--- config.mk ---
export PLATFORM = asap7
export DESIGN_NAME = vga_box_renderer_flat
export DESIGN_NICKNAME = d
export VERILOG_FILES = /design/src/rtl/vga_pkg.sv /design/src/rtl/vga_box_renderer_if.sv /design/src/rtl/vga_box_renderer_box_motion.sv /design/src/rtl/vga_box_renderer.sv /design/src/flat_wrapper.sv
export SDC_FILE = /design/constraint.sdc
export NUM_CORES = 1
export LEC_CHECK = 0
export BUFFER_PORTS_ARGS = -buffer_cell BUFx2_ASAP7_75t_R
export CORE_MARGIN = 1
export CORE_UTILIZATION = 40
export CORNER = TC
export CTS_BUF_LIST = BUFx4_ASAP7_75t_R
export DETAILED_ROUTE_END_ITERATION = 16
export MAX_ROUTING_LAYER = M5
export SETUP_SLACK_MARGIN = 20.0
export SYNTH_ARGS = -nofsm -noshare
export SYNTH_HDL_FRONTEND = slang
export SYNTH_SLANG_ARGS = --single-unit
--- constraint.sdc ---
# times in ps, capacitances in fF
create_clock -name clk -period 810 [get_ports clk]
set_input_delay 0 -clock clk [delete_from_list [all_inputs] [get_ports clk]]
set_output_delay 0 -clock clk [all_outputs]
set_load 5 [all_outputs]
--- src/rtl/vga_pkg.sv ---
// Shared types and constants for the VGA box renderer slice.
// Holds the default raster size, the RGB444 pixel type, the fixed
// colours and the encoding of the four diagonal motion directions.
package vga_pkg;

  localparam int H_RES_DEF = 640;
  localparam int V_RES_DEF = 480;

  typedef logic [11:0] rgb12_t;

  localparam rgb12_t COLOR_BLACK = 12'h000;
  localparam rgb12_t COLOR_WHITE = 12'hFFF;

  // Encoded as {y_neg, x_neg}. A set bit means that axis is moving
  // towards zero, so each axis can flip its own bit independently.
  typedef enum logic [1:0] {
    SE = 2'b00,
    SW = 2'b01,
    NE = 2'b10,
    NW = 2'b11
  } dir_t;

endpackage

--- src/rtl/vga_box_renderer_if.sv ---
// Raster bus between the sync generator and the box renderer.
// master: the side that produces counters/raw sync and consumes pixels.
// slave:  the renderer, which consumes counters and produces pixels.
interface vga_box_renderer_if;

  logic [9:0] hpos;
  logic [9:0] vpos;
  logic       hsync_in;
  logic       vsync_in;
  logic       hsync;
  logic       vsync;
  logic [3:0] red;
  logic [3:0] green;
  logic [3:0] blue;

  modport master (
    output hpos, vpos, hsync_in, vsync_in,
    input  hsync, vsync, red, green, blue
  );

  modport slave (
    input  hpos, vpos, hsync_in, vsync_in,
    output hsync, vsync, red, green, blue
  );

endinterface

--- src/rtl/vga_box_renderer_box_motion.sv ---
// Bouncing-box motion: holds the box top-left corner and the diagonal
// direction. Position only moves on the per-frame tick, and each axis
// reflects off its own wall, so a corner hit flips both axes at once.
module box_motion
  import vga_pkg::*;
#(
  parameter int H_RES    = H_RES_DEF,
  parameter int V_RES    = V_RES_DEF,
  parameter int BOX_SIZE = 32,
  parameter int SPEED    = 2
) (
  input  logic       clk,
  input  logic       rst_n,
  input  logic       tick,
  output logic [9:0] box_x,
  output logic [9:0] box_y
);

  localparam logic [9:0] X_MAX = 10'(H_RES - BOX_SIZE);
  localparam logic [9:0] Y_MAX = 10'(V_RES - BOX_SIZE);
  localparam logic [9:0] X_CTR = 10'((H_RES - BOX_SIZE) / 2);
  localparam logic [9:0] Y_CTR = 10'((V_RES - BOX_SIZE) / 2);
  localparam logic [10:0] SPD  = 11'(SPEED);

  dir_t       state;
  dir_t       state_nxt;
  logic [9:0] x_q;
  logic [9:0] y_q;
  logic [9:0] x_nxt;
  logic [9:0] y_nxt;
  logic [10:0] x_step;
  logic [10:0] y_step;

  // One axis step, returned as {neg_next, pos_next}. Sums are done in
  // 11 bits so pos + SPEED can never wrap before the wall compare.
  function automatic logic [10:0] axis_step(input logic [9:0] pos,
                                            input logic       neg,
                                            input logic [9:0] lim);
    logic [10:0] p;
    logic [10:0] l;
    logic [10:0] r;
    p = {1'b0, pos};
    l = {1'b0, lim};
    if (!neg) begin
      if (p + SPD >= l) r = {1'b1, lim};
      else              r = {1'b0, 10'(p + SPD)};
    end else begin
      if (p <= SPD) r = {1'b0, 10'd0};
      else          r = {1'b1, 10'(p - SPD)};
    end
    return r;
  endfunction

  // Direction and position registers; reset recentres the box heading SE.
  always_ff @(posedge clk or negedge rst_n) begin
    if (!rst_n) begin
      state <= SE;
      x_q   <= X_CTR;
      y_q   <= Y_CTR;
    end else begin
      state <= state_nxt;
      x_q   <= x_nxt;
      y_q   <= y_nxt;
    end
  end

  // Next direction/position: hold between ticks, step both axes on a tick.
  always_comb begin
    state_nxt = state;
    x_nxt     = x_q;
    y_nxt     = y_q;
    x_step    = axis_step(x_q, state[0], X_MAX);
    y_step    = axis_step(y_q, state[1], Y_MAX);
    if (tick) begin
      x_nxt     = x_step[9:0];
      y_nxt     = y_step[9:0];
      state_nxt = dir_t'({y_step[10], x_step[10]});
    end
  end

  assign box_x = x_q;
  assign box_y = y_q;

endmodule

--- src/rtl/vga_box_renderer.sv ---
// Pixel stage behind the VGA sync generator: draws a solid bouncing
// square over a flat background with a fixed 2-cycle latency, and
// delays hsync/vsync by the same amount so they stay aligned with RGB.
// Optional feature: define VGA_BOX_BORDER_EN to paint a one-pixel white
// frame around the active area (border wins over box and background).
module vga_box_renderer
  import vga_pkg::*;
#(
  parameter int     H_RES     = H_RES_DEF,
  parameter int     V_RES     = V_RES_DEF,
  parameter int     BOX_SIZE  = 32,
  parameter int     SPEED     = 2,
  parameter rgb12_t BOX_COLOR = 12'hF80,
  parameter rgb12_t BG_COLOR  = 12'h008
) (
  input logic               clk,
  input logic               rst_n,
  vga_box_renderer_if.slave vga
);

  logic        tick;
  logic [9:0]  box_x;
  logic [9:0]  box_y;
  logic [10:0] h_w;
  logic [10:0] v_w;
  logic [10:0] bx_w;
  logic [10:0] by_w;
  logic        active_w;
  logic        in_box_w;

  logic        active_p1;
  logic        in_box_p1;
  logic        hsync_p1;
  logic        vsync_p1;

  rgb12_t      rgb_p2;
  logic        hsync_p2;
  logic        vsync_p2;

`ifdef VGA_BOX_BORDER_EN
  logic        border_w;
  logic        border_p1;

  function automatic rgb12_t pixel_color(input logic act,
                                         input logic border,
                                         input logic box);
    rgb12_t c;
    if (!act)        c = COLOR_BLACK;
    else if (border) c = COLOR_WHITE;
    else if (box)    c = BOX_COLOR;
    else             c = BG_COLOR;
    return c;
  endfunction
`else
  function automatic rgb12_t pixel_color(input logic act,
                                         input logic box);
    rgb12_t c;
    if (!act)     c = COLOR_BLACK;
    else if (box) c = BOX_COLOR;
    else          c = BG_COLOR;
    return c;
  endfunction
`endif

  // First blanking line, first pixel: a once-per-frame strobe inside vblank,
  // so the box never moves while visible lines are being drawn.
  assign tick = (vga.vpos == 10'(V_RES)) && (vga.hpos == 10'd0);

  box_motion #(
    .H_RES   (H_RES),
    .V_RES   (V_RES),
    .BOX_SIZE(BOX_SIZE),
    .SPEED   (SPEED)
  ) u_motion (
    .clk  (clk),
    .rst_n(rst_n),
    .tick (tick),
    .box_x(box_x),
    .box_y(box_y)
  );

  assign h_w  = {1'b0, vga.hpos};
  assign v_w  = {1'b0, vga.vpos};
  assign bx_w = {1'b0, box_x};
  assign by_w = {1'b0, box_y};

  assign active_w = (h_w < 11'(H_RES)) && (v_w < 11'(V_RES));
  assign in_box_w = (h_w >= bx_w) && (h_w < bx_w + 11'(BOX_SIZE)) &&
                    (v_w >= by_w) && (v_w < by_w + 11'(BOX_SIZE));

`ifdef VGA_BOX_BORDER_EN
  assign border_w = (h_w == 11'd0) || (h_w == 11'(H_RES - 1)) ||
                    (v_w == 11'd0) || (v_w == 11'(V_RES - 1));
`endif

  // ---- stage 1: region classification and raw sync capture ----
  // Register the active/box decisions alongside the sync inputs.
  always_ff @(posedge clk or negedge rst_n) begin
    if (!rst_n) begin
      active_p1 <= 1'b0;
      in_box_p1 <= 1'b0;
      hsync_p1  <= 1'b1;
      vsync_p1  <= 1'b1;
`ifdef VGA_BOX_BORDER_EN
      border_p1 <= 1'b0;
`endif
    end else begin
      active_p1 <= active_w;
      in_box_p1 <= in_box_w;
      hsync_p1  <= vga.hsync_in;
      vsync_p1  <= vga.vsync_in;
`ifdef VGA_BOX_BORDER_EN
      border_p1 <= border_w;
`endif
    end
  end

  // ---- stage 2: colour resolve and aligned sync output ----
  // Turn the stage-1 flags into the final colour; blanking forces black.
  always_ff @(posedge clk or negedge rst_n) begin
    if (!rst_n) begin
      rgb_p2   <= COLOR_BLACK;
      hsync_p2 <= 1'b1;
      vsync_p2 <= 1'b1;
    end else begin
`ifdef VGA_BOX_BORDER_EN
      rgb_p2   <= pixel_color(active_p1, border_p1, in_box_p1);
`else
      rgb_p2   <= pixel_color(active_p1, in_box_p1);
`endif
      hsync_p2 <= hsync_p1;
      vsync_p2 <= vsync_p1;
    end
  end

  assign vga.red   = rgb_p2[11:8];
  assign vga.green = rgb_p2[7:4];
  assign vga.blue  = rgb_p2[3:0];
  assign vga.hsync = hsync_p2;
  assign vga.vsync = vsync_p2;

endmodule

--- src/flat_wrapper.sv ---
// flat-port wrapper written by rule: the top's interface ports become plain ports
module vga_box_renderer_flat import vga_pkg::*;
#(
  parameter int     H_RES     = H_RES_DEF,
  parameter int     V_RES     = V_RES_DEF,
  parameter int     BOX_SIZE  = 32,
  parameter int     SPEED     = 2,
  parameter rgb12_t BOX_COLOR = 12'hF80,
  parameter rgb12_t BG_COLOR  = 12'h008
)
  (clk, rst_n, vga_hpos, vga_vpos, vga_hsync_in, vga_vsync_in, vga_hsync, vga_vsync, vga_red, vga_green, vga_blue);
  vga_box_renderer_if vga_i ();
  input logic clk;
  input logic rst_n;
  input wire logic [$bits(vga_i.hpos)-1:0] vga_hpos;
  input wire logic [$bits(vga_i.vpos)-1:0] vga_vpos;
  input wire logic [$bits(vga_i.hsync_in)-1:0] vga_hsync_in;
  input wire logic [$bits(vga_i.vsync_in)-1:0] vga_vsync_in;
  output wire logic [$bits(vga_i.hsync)-1:0] vga_hsync;
  output wire logic [$bits(vga_i.vsync)-1:0] vga_vsync;
  output wire logic [$bits(vga_i.red)-1:0] vga_red;
  output wire logic [$bits(vga_i.green)-1:0] vga_green;
  output wire logic [$bits(vga_i.blue)-1:0] vga_blue;
  assign vga_i.hpos = vga_hpos;
  assign vga_i.vpos = vga_vpos;
  assign vga_i.hsync_in = vga_hsync_in;
  assign vga_i.vsync_in = vga_vsync_in;
  assign vga_hsync = vga_i.hsync;
  assign vga_vsync = vga_i.vsync;
  assign vga_red = vga_i.red;
  assign vga_green = vga_i.green;
  assign vga_blue = vga_i.blue;
  vga_box_renderer #(.H_RES(H_RES), .V_RES(V_RES), .BOX_SIZE(BOX_SIZE), .SPEED(SPEED), .BOX_COLOR(BOX_COLOR), .BG_COLOR(BG_COLOR)) u_core (.clk(clk), .rst_n(rst_n), .vga(vga_i));
endmodule
======== After elaboration in Yosys (flattened, before gate mapping) ========
Index checks and enable logic that the tools add are counted.
word-level totals
  register bits after elaboration ......... 40
  bits of input ports ..................... 24
  output and inout port bits .............. 14
cells by class
  add/sub/neg operators ................... 6
  order comparisons ....................... 10
  equality and inequality tests ........... 1
  mux-type cells .......................... 8
  reductions and logical operators ........ 6
operators by type and width
  kind                                                                                number
  11-bit 2-to-1 mux                                                                   6
  12-bit 2-to-1 mux                                                                   2
  10-bit by 2-bit adder with 11-bit output (second input constant)                    2
  10-bit by 6-bit adder with 11-bit output (second input constant)                    2
  10-bit by 11-bit < comparator with 1-bit output                                     2
  10-bit >= comparator                                                                2
  10-bit by 2-bit less-or-equal comparator with 1-bit output (second input constant)  2
  10-bit by 2-bit subtractor with 10-bit output (second input constant)               2
  11-bit by 10-bit >= comparator with 1-bit output (second input constant)            1
  11-bit by 9-bit >= comparator with 1-bit output (second input constant)             1
  10-bit by 9-bit equality test with 1-bit output (second input constant)             1
  10-bit logical NOT                                                                  1
  10-bit < comparator (second input constant)                                         1
  10-bit by 9-bit < comparator with 1-bit output (second input constant)              1
  1-bit logical AND                                                                   5

======== Longest topological paths before layout ========
Gate-level depths: netlist of run 1.
  depth after elaboration ................. 5
  mapped depth ............................ 8

======== By module ========
Synthesis of run 1 repeated with hierarchy kept, for this count alone.
second synthesis, totals
  cells, all modules ...................... 389
  area total of the unflattened synthesis .. 45.373 um^2
by module, submodules not included
  module            instances  cells an instance  area each (um^2)
  box_motion        1          208                24.976
  vga_box_renderer  1          181                20.397

======== Worst setup path after synthesis of run 1 ========
No wires, ideal clock.
  path type ............................... register -> register
  from .................................... register u_core.u_motion.y_q[4] (netlist: u_core.u_motion.box_y[4])
  to ...................................... register u_core.u_motion.y_q[3] (netlist: u_core.u_motion.box_y[3])
  setup time .............................. 8.7 ps
  arrival ................................. 292.3 ps
  required time ........................... 801.3 ps
  path slack .............................. 509.0 ps
  stages on the path, launching flop included .. 9
  clock period less this slack ............ 301.0 ps
  path through ............................ DFFASRHQNx1 -> BUFx6f -> OR4x1 -> OA21x2 -> OA211x2 -> BUFx6f -> AO32x1 -> AND2x2 -> AO221x1
on the way
  cells in the longest elaborated chain, start to end .. 4
  elaborated cells on any way between the ends .. 6
ends and longest elaborated chain
  element                                          line                               RTL
  from (decl)                                      vga_box_renderer_box_motion.sv:28  logic [9:0] y_q;
  from (signal assigned)                           vga_box_renderer_box_motion.sv:63  y_q <= y_nxt;
  10-bit by 2-bit adder with 11-bit output         n/a
  11-bit by 9-bit >= comparator with 1-bit output  vga_box_renderer_box_motion.sv:45  if (p + SPD >= l) r = {1'b1, lim};
  11-bit 2-to-1 mux                                vga_box_renderer_box_motion.sv:45
  11-bit 2-to-1 mux (*)                            vga_box_renderer_box_motion.sv:44  if (!neg) begin
Every way passes the cells marked *; elsewhere a longest branch is shown, timed or not.
A chain may end at the register's enable or synchronous reset.

======== Final worst setup path of run 1 ========
  from .................................... register u_core.u_motion.y_q[5] (netlist: u_core.u_motion.box_y[5])
  to ...................................... register u_core.u_motion.y_q[3] (netlist: u_core.u_motion.box_y[3])
Same word-level chain as after synthesis.

==> metrics.csv, run 1 <==
stage,metric,value,unit
timing,RSZ-0062 raised after global routing,no,
pwr,Power Total,61.9,uW
synth,Synth Warn #,1,
grt,vias in the first global route,2859,
synth,Mapped Cells,310,
timing,Worst Tran Pin Value,257,ps
worst_setup_path,crit path max-delay cell type,DFFASRHQNx1,
floorplanning,Starting Density,41.5,%
pwr,total net switching power,20.2,uW
synth,post-synthesis simple-gate area fraction,21.0,%
finish,share of cells above drive strength 1,35.9,%
synth,number of synthesized register bits,28,
pwr,switching share of power,32.7,%
synth,Mapped Avg Cell Area,0.122,um^2
pwr,Clock power frac,32.2,%
floorplanning,FP Rows,35,
placement,Setup WS pre-CTS,451,ps
synth,xor and xnor area share after synthesis,6.34,%
synth,"Primary FF master, synth",DFFASRHQNx1,
routing,First-pass DRT Iterations,4,
routing,Vias/cell,7.00,
synth,fraction of registers with async set or reset after synthesis,100,%
cts,H-Tree Level Count,1,
floorplanning,Core ar.,91.3,um^2
timing,fmax,2980,MHz
cts,CTS max path bufs,2,
pwr,sequential share of power,46.2,%
worst_setup_path,Critical path buffers and inverters,0,
cts,Clock Sinks,28,
finish,Inserted Diodes,0,
cts,CTS Buf Count,3,
cts,CTS tree,done,
routing,M2 WL,315,um
synth,Post-Syn Area,37.9,um^2
cts,Root Driver,BUFx4,
worst_setup_path,CP Cell Sequence,AND3x1 -> AND5x1 -> NOR2x1 -> AO32x1 -> AND2x2 -> AO221x1,
cts,Hold Buf Count CTS,20,
cts,worst skew pair latency,56,ps
timing,Slew HR,19.5,%
routing,M3 WL,390,um
cts,# Post-CTS Setup Buffers,0,
synth,Synth top area share,28.0,%
synth,adder-cell share of the synthesized area,1.73,%
routing,M4 routed WL,71,um
worst_setup_path,R2R Setup Slk,475,ps
floorplanning,Die Height,11.7,um
floorplanning,die area,138,um^2
routing,WL/cell,1.84,um
finish,Final Util,47.0,%
pwr,P per Cell Area,1440,mW/mm^2
synth,top-count cell post-synth,AO21x1,
synth,Compound-Gate Fraction of Synth Area,32.6,%
timing,final setup fails,0,
placement,dpl hpwl,570,um
routing,DR DRC count,0,
timing,Tcrit/Tclk final,41.4,%
timing,final hold violations,0,
routing,number of DRC markers in iteration 0,86,
worst_setup_path,worst setup path category,flip-flop to flip-flop,
worst_setup_path,critical path arrival,388,ps
routing,final WL,800,um
finish,synthesis-to-layout area growth,13.1,%
placement,number of I/O port buffers,31,
worst_setup_path,Worst setup SP type,flip-flop,
grt,grt total ovfl,0,
timing,fin worst setup slack,475,ps
worst_setup_path,crit-path max FO,12,
finish,fill count,538,
synth,sequential fraction of the synthesis area,28.0,%
routing,Via Count,3043,
routing,ANT nets after route,0,
synth,Synth area leader,DFFASRHQNx1,
hold_path,HP Class,input pin to async pin,
synth,largest cells by area after synthesis,"DFFASRHQNx1 28%, AO21x1 9.7%, BUFx2 5.0%",
timing,Worst Hold Slack,4.71,ps
job,max cap viols,0,
timing,Fin Setup TNS,0,ps
cts,post-cts resize count,0,
grt,largest net degree at the start of global routing,34,
worst_setup_path,required time worst endpoint,862,ps
worst_setup_path,critical path's largest stage delay,107,ps
placement,routability cong.,0.591,
pwr,Combinational Power Share,21.6,%
pwr,Max IR drop VDD,580,uV
worst_setup_path,Setup crit end kind,flip-flop,
grt,total track usage,9.21,%
pwr,Pleak,36.2,nW
synth,synth cell count leaders,"42 x AO21x1, 29 x INVx1, 28 x DFFASRHQNx1, 26 x BUFx2, 17 x OA21x2",
synth,largest family of logic cells by synthesized area,compound AO/OA/AOI/OAI gates,
floorplanning,I/O pins,38,
pwr,internal power,41.6,uW
timing,Slew Limit Fails,0,
run_status,status,finished clean,
cts,"CTS clk-pin slew, worst paths",29,ps
timing,Clock Skews,4.00,ps
floorplanning,die width,11.7,um
timing,min cycle time layout,335,ps
grt,first-pass GRT wire length,1.30,mm
finish,Layout Nets,390,
synth,post-synthesis cell type count,36,
worst_setup_path,cell family with most CP delay,simple AND/OR/NAND/NOR gates,
power by group through the flow:
stage	clock, mW	combinational, mW	sequential [mW]
after floorplan	0	0.00747	0.0296
after detailed placement	0	0.0116	0.0296
after global routing	0.0217	0.0141	0.0286
after global placement	0	0.0115	0.0296
final	0.0199	0.0134	0.0286
after CTS	0.0208	0.0133	0.0286
placed cells by master, fill, tap and decap left out:
cell type	n
DFFASRHQNx1	28
TIEHIx1	28
AOI21x1	9
NOR2x1	9
AO33x2	1
XOR2x2	7
OA22x2	3
NAND3x1	1
AND2x2	14
AND3x1	16
OA211x2	9
OAI21x1	8
AOI22x1	1
INVx3	1
OR2x2	11
XNOR2x2	8
AO32x1	8
INVx1	29
AND5x1	3
OR3x1	12
BUFx2	51
OR4x1	7
NAND2x1	3
OR5x1	1
BUFx4	3
AO21x1	42
TIELOx1	6
MAJx2	5
NOR3x1	2
AO22x1	6
AND4x1	6
OA21x2	17
OAI22x1	1
AO222x2	1
AO221x1	8
worst reg2reg max path, stage delays in order (launching register included):
cell         delay, ps
DFFASRHQNx1        107
AND3x1              50
AND5x1              52
NOR2x1              34
AO32x1              40
AND2x2              21
AO221x1             30
kinds of logic (layout without fill, tap and decap cells):
kind of cell	after synthesis	after routing
compound gates	114	114
xor+xnor	15	15
fa+ha+maj	5	5
buf+inv	61	84
flops	28	28
other cells	2	34
simple gates	85	85
per-layer routing:
layer  part of all wire, %  global-route usage, %  vias to the layer above
M1                       -                      -                     1188
M2                      39                   16.7                     1674
M3                      49                   14.5                      150
M4                     8.9                   1.49                       31
M5                     2.8                   1.54                        0
M6                       0                      -                        0
M7                       0                      -                        -
sequential cells by signal, indices dropped and copies added (netlist names):
name	flops
u_core.active_p1	1
u_core.hsync_p1	1
u_core.in_box_p1	1
u_core.rgb_p2	2
u_core.u_motion.box_x	9
u_core.u_motion.box_y	9
u_core.u_motion.state	2
u_core.vga.hsync	1
u_core.vga.vsync	1
u_core.vsync_p1	1
area by class of cell:
| type | count | area (um^2) | share of cell area [%] |
|---|---|---|---|
| clock buffer | 3 | 0.306 | 0.714 |
| sequential | 28 | 10.6 | 24.7 |
| multi-input combinational | 219 | 23.4 | 54.5 |
| tie | 34 | 1.49 | 3.47 |
| timing repair buffer | 51 | 3.72 | 8.66 |
| clock inverter | 1 | 0.0729 | 0.170 |
| tap | 70 | 2.04 | 4.76 |
| inverter | 29 | 1.27 | 2.96 |
path summary, 6_finish.rpt:
kind / startpoint / end / cells past startpoint
min in group clk: vga_vsync_in / u_core.vsync_p1$_DFF_PN1_ / 5
worst min register to register: u_core.hsync_p1$_DFF_PN1_ / u_core.vga.hsync$_DFF_PN1_ / 1
worst max-delay path: u_core.u_motion.box_y[5]$_DFFE_PN1P_ / u_core.u_motion.box_y[3]$_DFFE_PN0P_ / 6
worst min-delay path: rst_n / u_core.u_motion.box_y[6]$_DFFE_PN1P_ / 5
worst max register to register: u_core.u_motion.box_y[5]$_DFFE_PN1P_ / u_core.u_motion.box_y[3]$_DFFE_PN0P_ / 6
max in group asynchronous: rst_n / u_core.u_motion.box_x[4]$_DFFE_PN1P_ / 6
stage by stage:
| stage | cells | area [um^2] |
|---|---|---|
| after floorplan | 342 | 39.3 |
| after global placement | 411 | 41.1 |
| after detailed placement | 411 | 41.1 |
| after CTS | 435 | 42.9 |
| after global routing | 435 | 42.9 |
| final | 435 | 42.9 |
Note: power is estimated with default switching activity, not from simulation.
==> inputs of run 2 (changes only) <==
--- a/config.mk
+++ b/config.mk
@@ -5,6 +5,7 @@
 export SDC_FILE = /design/constraint.sdc
 export NUM_CORES = 1
 export LEC_CHECK = 0
+export ABC_AREA = 1
 export BUFFER_PORTS_ARGS = -buffer_cell BUFx2_ASAP7_75t_R
 export CORE_MARGIN = 1
 export CORE_UTILIZATION = 40
==> constraint.sdc (replaced) <==
# times in ps, capacitances in fF
create_clock -name clk -period 349 [get_ports clk]
set_input_delay 0 -clock clk [delete_from_list [all_inputs] [get_ports clk]]
set_output_delay 0 -clock clk [all_outputs]
set_load 5 [all_outputs]
==> metrics.csv, run 2 <==
stage,metric,value,unit,change
routing,final WL,965,um,+21%
timing,final hold violations,0,,unchanged
routing,WL/cell,1.70,um,-7.6%
worst_setup_path,"most used cell, CP",OAI21x1,,
worst_setup_path,crit path max-delay cell type,DFFASRHQNx1,,
synth,sequential fraction of the synthesis area,21.5,%,-6.5 points
worst_setup_path,Worst setup SP type,flip-flop,,
floorplanning,die width,13.1,um,+12%
timing,fin worst setup slack,33.3,ps,-441 ps
timing,Fin Setup TNS,0,ps,unchanged
pwr,Max IR drop VDD,2250,uV,+290%
pwr,switching share of power,35.3,%,+2.7 points
synth,Synth area leader,DFFASRHQNx1,,
finish,fin area,56.5,um^2,+32%
timing,Worst Tran Pin Value,97.8,ps,-160 ps
finish,area of the multi-input gates,33.4,um^2,+43%
worst_setup_path,critical path arrival,360,ps,-28 ps
synth,synth cell count leaders,"53 x INVx1, 50 x NAND2x1, 35 x NOR2x1, 32 x OAI21x1, 31 x AOI21x1",,
finish,Layout Nets,513,,+32%
pwr,P per Cell Area,2850,mW/mm^2,+98%
floorplanning,die area,172,um^2,+25%
grt,grt total ovfl,0,,unchanged
timing,fmax,3170,MHz,+6.2%
finish,most frequent cells in the layout,"53 x INVx1, 51 x BUFx2, 50 x NAND2x1",,
worst_setup_path,critical path's largest stage delay,87,ps,-20 ps
routing,Via Count,3495,,+15%
cts,Clock Sinks,28,,unchanged
synth,post-synthesis cell type count,41,,+14%
worst_setup_path,Critical path buffers and inverters,0,,unchanged
job,max cap viols,0,,unchanged
synth,Synth Warn #,1,,unchanged
worst_setup_path,required time worst endpoint,393,ps,-470 ps
timing,Slew Limit Fails,0,,unchanged
finish,fill count,625,,+16%
worst_setup_path,cell family with most CP delay,simple AND/OR/NAND/NOR gates,,
worst_setup_path,R2R Setup Slk,33,ps,-441 ps
placement,"Cell Area, Placed",54.0,um^2,+32%
synth,number of synthesized register bits,28,,unchanged
cts,CTS Buf Count,3,,unchanged
timing,Clock Skews,3.78,ps,-0.215 ps
grt,vias in the first global route,3192,,+12%
timing,min cycle time layout,316,ps,-19.7 ps
floorplanning,Die Height,13.1,um,+12%
pwr,internal power,104,uW,+150%
routing,M3 WL,449,um,+15%
cts,"CTS clk-pin slew, worst paths",33,ps,+4 ps
routing,number of DRC markers in iteration 0,86,,unchanged
timing,final setup fails,0,,unchanged
synth,largest cells by area after synthesis,"DFFASRHQNx1 21%, NAND2x1 8.9%, XOR2x2 8.1%",,
synth,top-count cell post-synth,INVx1,,
routing,M2 WL,442,um,+40%
pwr,Pleak,52.7,nW,+45%
cts,CTS tree,done,,
grt,first-pass GRT wire length,1.58,mm,+22%
cts,worst skew pair latency,58,ps,+2 ps
pwr,total net switching power,57.0,uW,+180%
synth,Mapped Avg Cell Area,0.121,um^2,-1.1%
routing,M4 routed WL,58,um,-18%
timing,Slew HR,69.4,%,+50 points
timing,RSZ-0062 raised after global routing,no,,
finish,share of cells above drive strength 1,34.8,%,-1.1 points
floorplanning,I/O pins,38,,unchanged
placement,number of I/O port buffers,31,,unchanged
finish,synthesis-to-layout area growth,14.4,%,
finish,register area,10.6,um^2,unchanged
routing,DR DRC count,0,,unchanged
placement,Setup WS pre-CTS,28.0,ps,-423 ps
floorplanning,Starting Density,41.3,%,-0.21 points
run_status,status,finished clean,,
placement,routability cong.,0.586,,-0.91%
synth,"Primary FF master, synth",DFFASRHQNx1,,
finish,"most common cell after layout, fill and taps aside",INVx1,,
routing,ANT nets after route,0,,unchanged
synth,Post-Syn Area,49.4,um^2,+30%
worst_setup_path,crit-path max FO,9,,-3
pwr,Combinational Power Share,24.0,%,+2.4 points
grt,total track usage,9.02,%,-0.19 points
synth,Mapped Cells,408,,+32%
synth,fraction of registers with async set or reset after synthesis,100,%,unchanged
grt,largest net degree at the start of global routing,19,,-44%
floorplanning,FP Rows,40,,+14%
routing,Vias/cell,6.15,,-12%
synth,Synth top area share,21.5,%,-6.5 points
pwr,sequential share of power,45.1,%,-1.1 points
worst_setup_path,worst setup path category,flip-flop to flip-flop,,
finish,Final Util,47.3,%,+0.31 points
timing,Tcrit/Tclk final,90.5,%,+49 points
worst_setup_path,CP Cell Sequence,NOR2x2 -> NAND3x2 -> NOR2x2 -> NAND2x2 -> OAI21x1 -> OAI21x1 -> AOI21x1 -> OAI21x1,,
worst_setup_path,Setup crit end kind,flip-flop,,
pwr,Clock power frac,30.9,%,-1.3 points
finish,Inserted Diodes,0,,unchanged
cts,Root Driver,BUFx4,,
cts,H-Tree Level Count,1,,unchanged
placement,dpl hpwl,758,um,+33%
routing,First-pass DRT Iterations,4,,unchanged
hold_path,HP Class,input pin to flip-flop,,
cts,CTS max path bufs,2,,unchanged
floorplanning,Core ar.,120,um^2,+31%
run 2: kinds of logic (layout without fill, tap and decap cells):
family          Yosys count  count (layout)  share of synthesized area (%)
simple gates            160             160                           33.7
compound gates          100             100                           23.2
buf+inv                  84             132                           10.7
xor+xnor                 30              30                           9.74
flops                    28              28                           21.5
fa+ha+maj                 4               4                           1.06
other cells               2              34                          0.177
run 2: path summary, 6_finish.rpt:
kind                                                 startpoint                                   end  depth (start not counted)
min                                                vga_hsync_in             u_core.hsync_p1$_DFF_PN1_                          5
min in group asynchronous                                 rst_n            u_core.vga.vsync$_DFF_PN1_                          5
min reg2reg                           u_core.vsync_p1$_DFF_PN1_            u_core.vga.vsync$_DFF_PN1_                          1
max                        u_core.u_motion.box_x[1]$_DFFE_PN0P_  u_core.u_motion.box_x[2]$_DFFE_PN0P_                          8
max reg2reg                u_core.u_motion.box_x[1]$_DFFE_PN0P_  u_core.u_motion.box_x[2]$_DFFE_PN0P_                          8
max in group asynchronous                                 rst_n  u_core.u_motion.box_y[2]$_DFFE_PN0P_                          6
run 2: through the flow:
| stage | hold WS [ps] | cells | total power [mW] |
|---|---|---|---|
| after detailed placement | 5.73 | 538 | 0.110 |
| after global routing | 4.13 | 568 | 0.167 |
| final | 4.98 | 568 | 0.161 |
| after floorplan | -26.7 | 440 | 0.0992 |
| after global placement | 5.62 | 538 | 0.110 |
| after CTS | 4.96 | 562 | 0.163 |
run 2: power by group through the flow:
stage | Combinational [mW] | Sequential (mW) | Clock (mW)
final | 0.0387 | 0.0727 | 0.0498
after global routing | 0.0409 | 0.0727 | 0.0534
after CTS | 0.0387 | 0.0727 | 0.0512
after detailed placement | 0.0349 | 0.0753 | 0
after global placement | 0.0348 | 0.0753 | 0
after floorplan | 0.0239 | 0.0753 | 0
run 2: layout make-up:
class | count | area share [%]
Multi-Input combinational cell | 294 | 59.1
Sequential cell | 28 | 18.8
Timing Repair Buffer | 71 | 9.88
Inverter | 57 | 4.77
Tap cell | 80 | 4.13
Tie cell | 34 | 2.63
Clock buffer | 3 | 0.542
Clock inverter | 1 | 0.129
run 2: routing by layer:
layer	track usage (%)	vias to the layer above	share of wire [%]
M7	-	-	0
M6	-	0	0
M5	1.42	0	1.5
M4	1.11	12	6.0
M3	13.2	128	47
M2	17.9	1926	46
M1	-	1429	-
run 2: worst reg2reg max path, delay by kind of cell (launching register included):
family | cells | stage delay [ps]
compound gates | 4 | 97
flops | 1 | 87
simple gates | 4 | 119
run 2: timing repair:
action / in CTS / in global routing
hold endpoints to repair: 33 / 0
setup buffers: 0 / 6
setup endpoints to repair: 0 / 4
resized for setup: 0 / 0
hold buffers: 20 / 0
==> inputs of run 3 (changes only) <==
--- a/config.mk
+++ b/config.mk
@@ -7,11 +7,12 @@
 export LEC_CHECK = 0
 export ABC_AREA = 1
 export BUFFER_PORTS_ARGS = -buffer_cell BUFx2_ASAP7_75t_R
-export CORE_MARGIN = 1
+export CORE_MARGIN = 1.5
 export CORE_UTILIZATION = 40
 export CORNER = TC
 export CTS_BUF_LIST = BUFx4_ASAP7_75t_R
 export DETAILED_ROUTE_END_ITERATION = 16
+export GPL_TIMING_DRIVEN = 0
 export MAX_ROUTING_LAYER = M5
 export SETUP_SLACK_MARGIN = 20.0
 export SYNTH_ARGS = -nofsm -noshare
==> metrics.csv, run 3 (synthesis results as in run 2) <==
stage,metric,value,unit,change
finish,Non-Filler Instances,579,,+1.9%
worst_setup_path,R2R Path End,u_core.u_motion.box_x[1]$_DFFE_PN0P_,,
worst_setup_path,crit-path max FO,9,,unchanged
cts,worst skew pair latency,59,ps,about the same
grt,largest net degree at the start of global routing,19,,unchanged
routing,Vias/cell,6.21,,+0.85%
timing,Tcrit/Tclk final,90.5,%,about the same
finish,Layout Nets,524,,+2.1%
timing,Slew Limit Fails,0,,unchanged
placement,dpl hpwl,791,um,+4.4%
hold_path,Worst Hold End,u_core.u_motion.state[1]$_DFFE_PN0P_,,
floorplanning,die area,199,um^2,+16%
finish,most frequent cells in the layout,"62 x BUFx2, 53 x INVx1, 50 x NAND2x1",,
pwr,switching share of power,34.9,%,-0.47 points
finish,"most common cell after layout, fill and taps aside",BUFx2,,
cts,CTS max path bufs,2,,unchanged
timing,min cycle time layout,316,ps,+0.0341 ps
cts,Root Driver,BUFx4,,
floorplanning,die width,14.1,um,+7.6%
worst_setup_path,critical path arrival,359,ps,about the same
cts,"CTS clk-pin slew, worst paths",34,ps,about the same
grt,first-pass GRT wire length,1.63,mm,+3.4%
timing,Worst Hold Slack,1.66,ps,-3.32 ps
timing,Clock Skews,5.20,ps,+1.42 ps
routing,ANT nets after route,0,,unchanged
worst_setup_path,R2R Setup Slk,33,ps,about the same
routing,WL/cell,1.75,um,+3.1%
pwr,Max IR drop VDD,2120,uV,-5.8%
placement,number of I/O port buffers,29,,-6.5%
floorplanning,Die Height,14.1,um,+7.6%
hold_path,hold path cells,5,,unchanged
routing,Via Count,3593,,+2.8%
timing,fmax,3170,MHz,about the same
timing,Worst Tran Pin Value,95.8,ps,-2.01 ps
finish,synthesis-to-layout area growth,16.6,%,
pwr,internal power,105,uW,+0.82%
timing,Fin Setup TNS,0,ps,unchanged
hold_path,HP Class,input pin to flip-flop,,
timing,RSZ-0062 raised after global routing,yes,,
timing,final hold violations,0,,unchanged
worst_setup_path,required time worst endpoint,392,ps,about the same
placement,Placed Cells incl. Taps,549,,+2.0%
routing,DR DRC count,0,,unchanged
floorplanning,Starting Density,41.3,%,unchanged
pwr,Pleak,55.1,nW,+4.7%
floorplanning,FP Rows,40,,unchanged
worst_setup_path,Worst R2R Start,u_core.u_motion.box_x[4]$_DFFE_PN1P_,,
worst_setup_path,Worst setup SP type,flip-flop,,
job,max cap viols,0,,unchanged
finish,share of cells above drive strength 1,36.3,%,+1.4 points
pwr,sequential share of power,45.1,%,about the same
cts,post-cts resize count,0,,unchanged
timing,final setup fails,0,,unchanged
worst_setup_path,worst setup path category,flip-flop to flip-flop,,
cts,Clock Sinks,28,,unchanged
worst_setup_path,R2R cell count,8,,unchanged
grt,vias in the first global route,3250,,+1.8%
finish,Inserted Diodes,0,,unchanged
grt,grt total ovfl,0,,unchanged
pwr,P per Cell Area,2800,mW/mm^2,-1.8%
pwr,Clock power frac,30.3,%,-0.6 points
hold_path,min-delay src,vga_vpos[5],,
routing,First-pass DRT Iterations,3,,-1
routing,number of DRC markers in iteration 0,45,,-48%
routing,final WL,1.01,mm,+5.1%
cts,CTS tree,done,,
cts,H-Tree Level Count,1,,unchanged
worst_setup_path,Crit. Startpoint,u_core.u_motion.box_x[4]$_DFFE_PN1P_,,
pwr,Combinational Power Share,24.7,%,+0.7 points
floorplanning,Core ar.,120,um^2,unchanged
worst_setup_path,Setup crit end kind,flip-flop,,
cts,CTS Buf Count,3,,unchanged
pwr,Power Total,161,uW,about the same
pwr,total net switching power,56.2,uW,-1.2%
run_status,status,finished clean,,
floorplanning,I/O pins,38,,unchanged
grt,total track usage,8.27,%,-0.75 points
finish,fill count,660,,+5.6%
timing,Slew HR,70.1,%,+0.63 points
placement,routability cong.,0.594,,+1.3%
[run 3: power by group through the flow]
stage	Sequential (mW)	Combinational [mW]	Clock, mW
6_report	0.0727	0.0398	0.0488
4_1_cts	0.0728	0.0398	0.0496
2_1_floorplan	0.0753	0.0239	0
3_3_place_gp	0.0753	0.0359	0
3_5_place_dp	0.0753	0.0361	0
5_1_grt	0.0728	0.0422	0.0521
[run 3: stage by stage]
step | setup WS, ps | area, um^2 | utilization (%)
finish | 33.2 | 57.6 | 48.2
global route | 19.3 | 57.6 | 48.2
CTS | 21.3 | 57.0 | 47.7
detailed placement | 19.1 | 55.2 | 46.2
global placement | 24.4 | 55.2 | 46.2
floorplan | 50.2 | 50.8 | -
[run 3: worst max path at each step]
stage	end	slack, ps
4_1_cts	u_core.u_motion.box_x[1]$_DFFE_PN0P_	21
5_1_grt	u_core.u_motion.box_x[1]$_DFFE_PN0P_	19
3_3_place_gp	u_core.u_motion.box_x[1]$_DFFE_PN0P_	24
6_report	u_core.u_motion.box_x[1]$_DFFE_PN0P_	33
2_1_floorplan	u_core.u_motion.box_x[1]$_DFFE_PN0P_	50
3_5_place_dp	u_core.u_motion.box_x[1]$_DFFE_PN0P_	19
[run 3: worst max-delay path, stage by stage, from the launching register on]
cell and delay, ps:
DFFASRHQNx1 78, INVx2 30, NAND3x2 41, NOR2x2 33, NAND2x2 17, OAI21x1 17
OAI21x1 45, AOI21x1 20, OAI21x1 14
[run 3: metal layers]
layer | global-route usage [%] | vias up | wire [um]
M4 | 0.922 | 11 | 75
M3 | 11.6 | 146 | 454
M1 | - | 1452 | -
M2 | 17.0 | 1984 | 465
M5 | 1.38 | 0 | 19
M6 | - | 0 | 0
M7 | - | - | 0
[run 3: area by class of cell]
type	instances	area, um^2	area share [%]
Buffer	27	2.57	4.45
Clock buffer	3	0.306	0.531
Clock inverter	1	0.0729	0.127
Inverter	57	2.70	4.68
Multi-Input combinational cell	294	33.4	58.0
Sequential cell	28	10.6	18.4
Tap cell	80	2.33	4.05
Tie cell	34	1.49	2.58
Timing Repair Buffer	55	4.11	7.14
[run 3: what timing repair did]
item | 4_1_cts | 5_1_grt
endpoints found under the setup margin | 0 | 6
hold buffers | 19 | 0
setup buffers | 0 | 7
hold endpoints to repair | 32 | 0
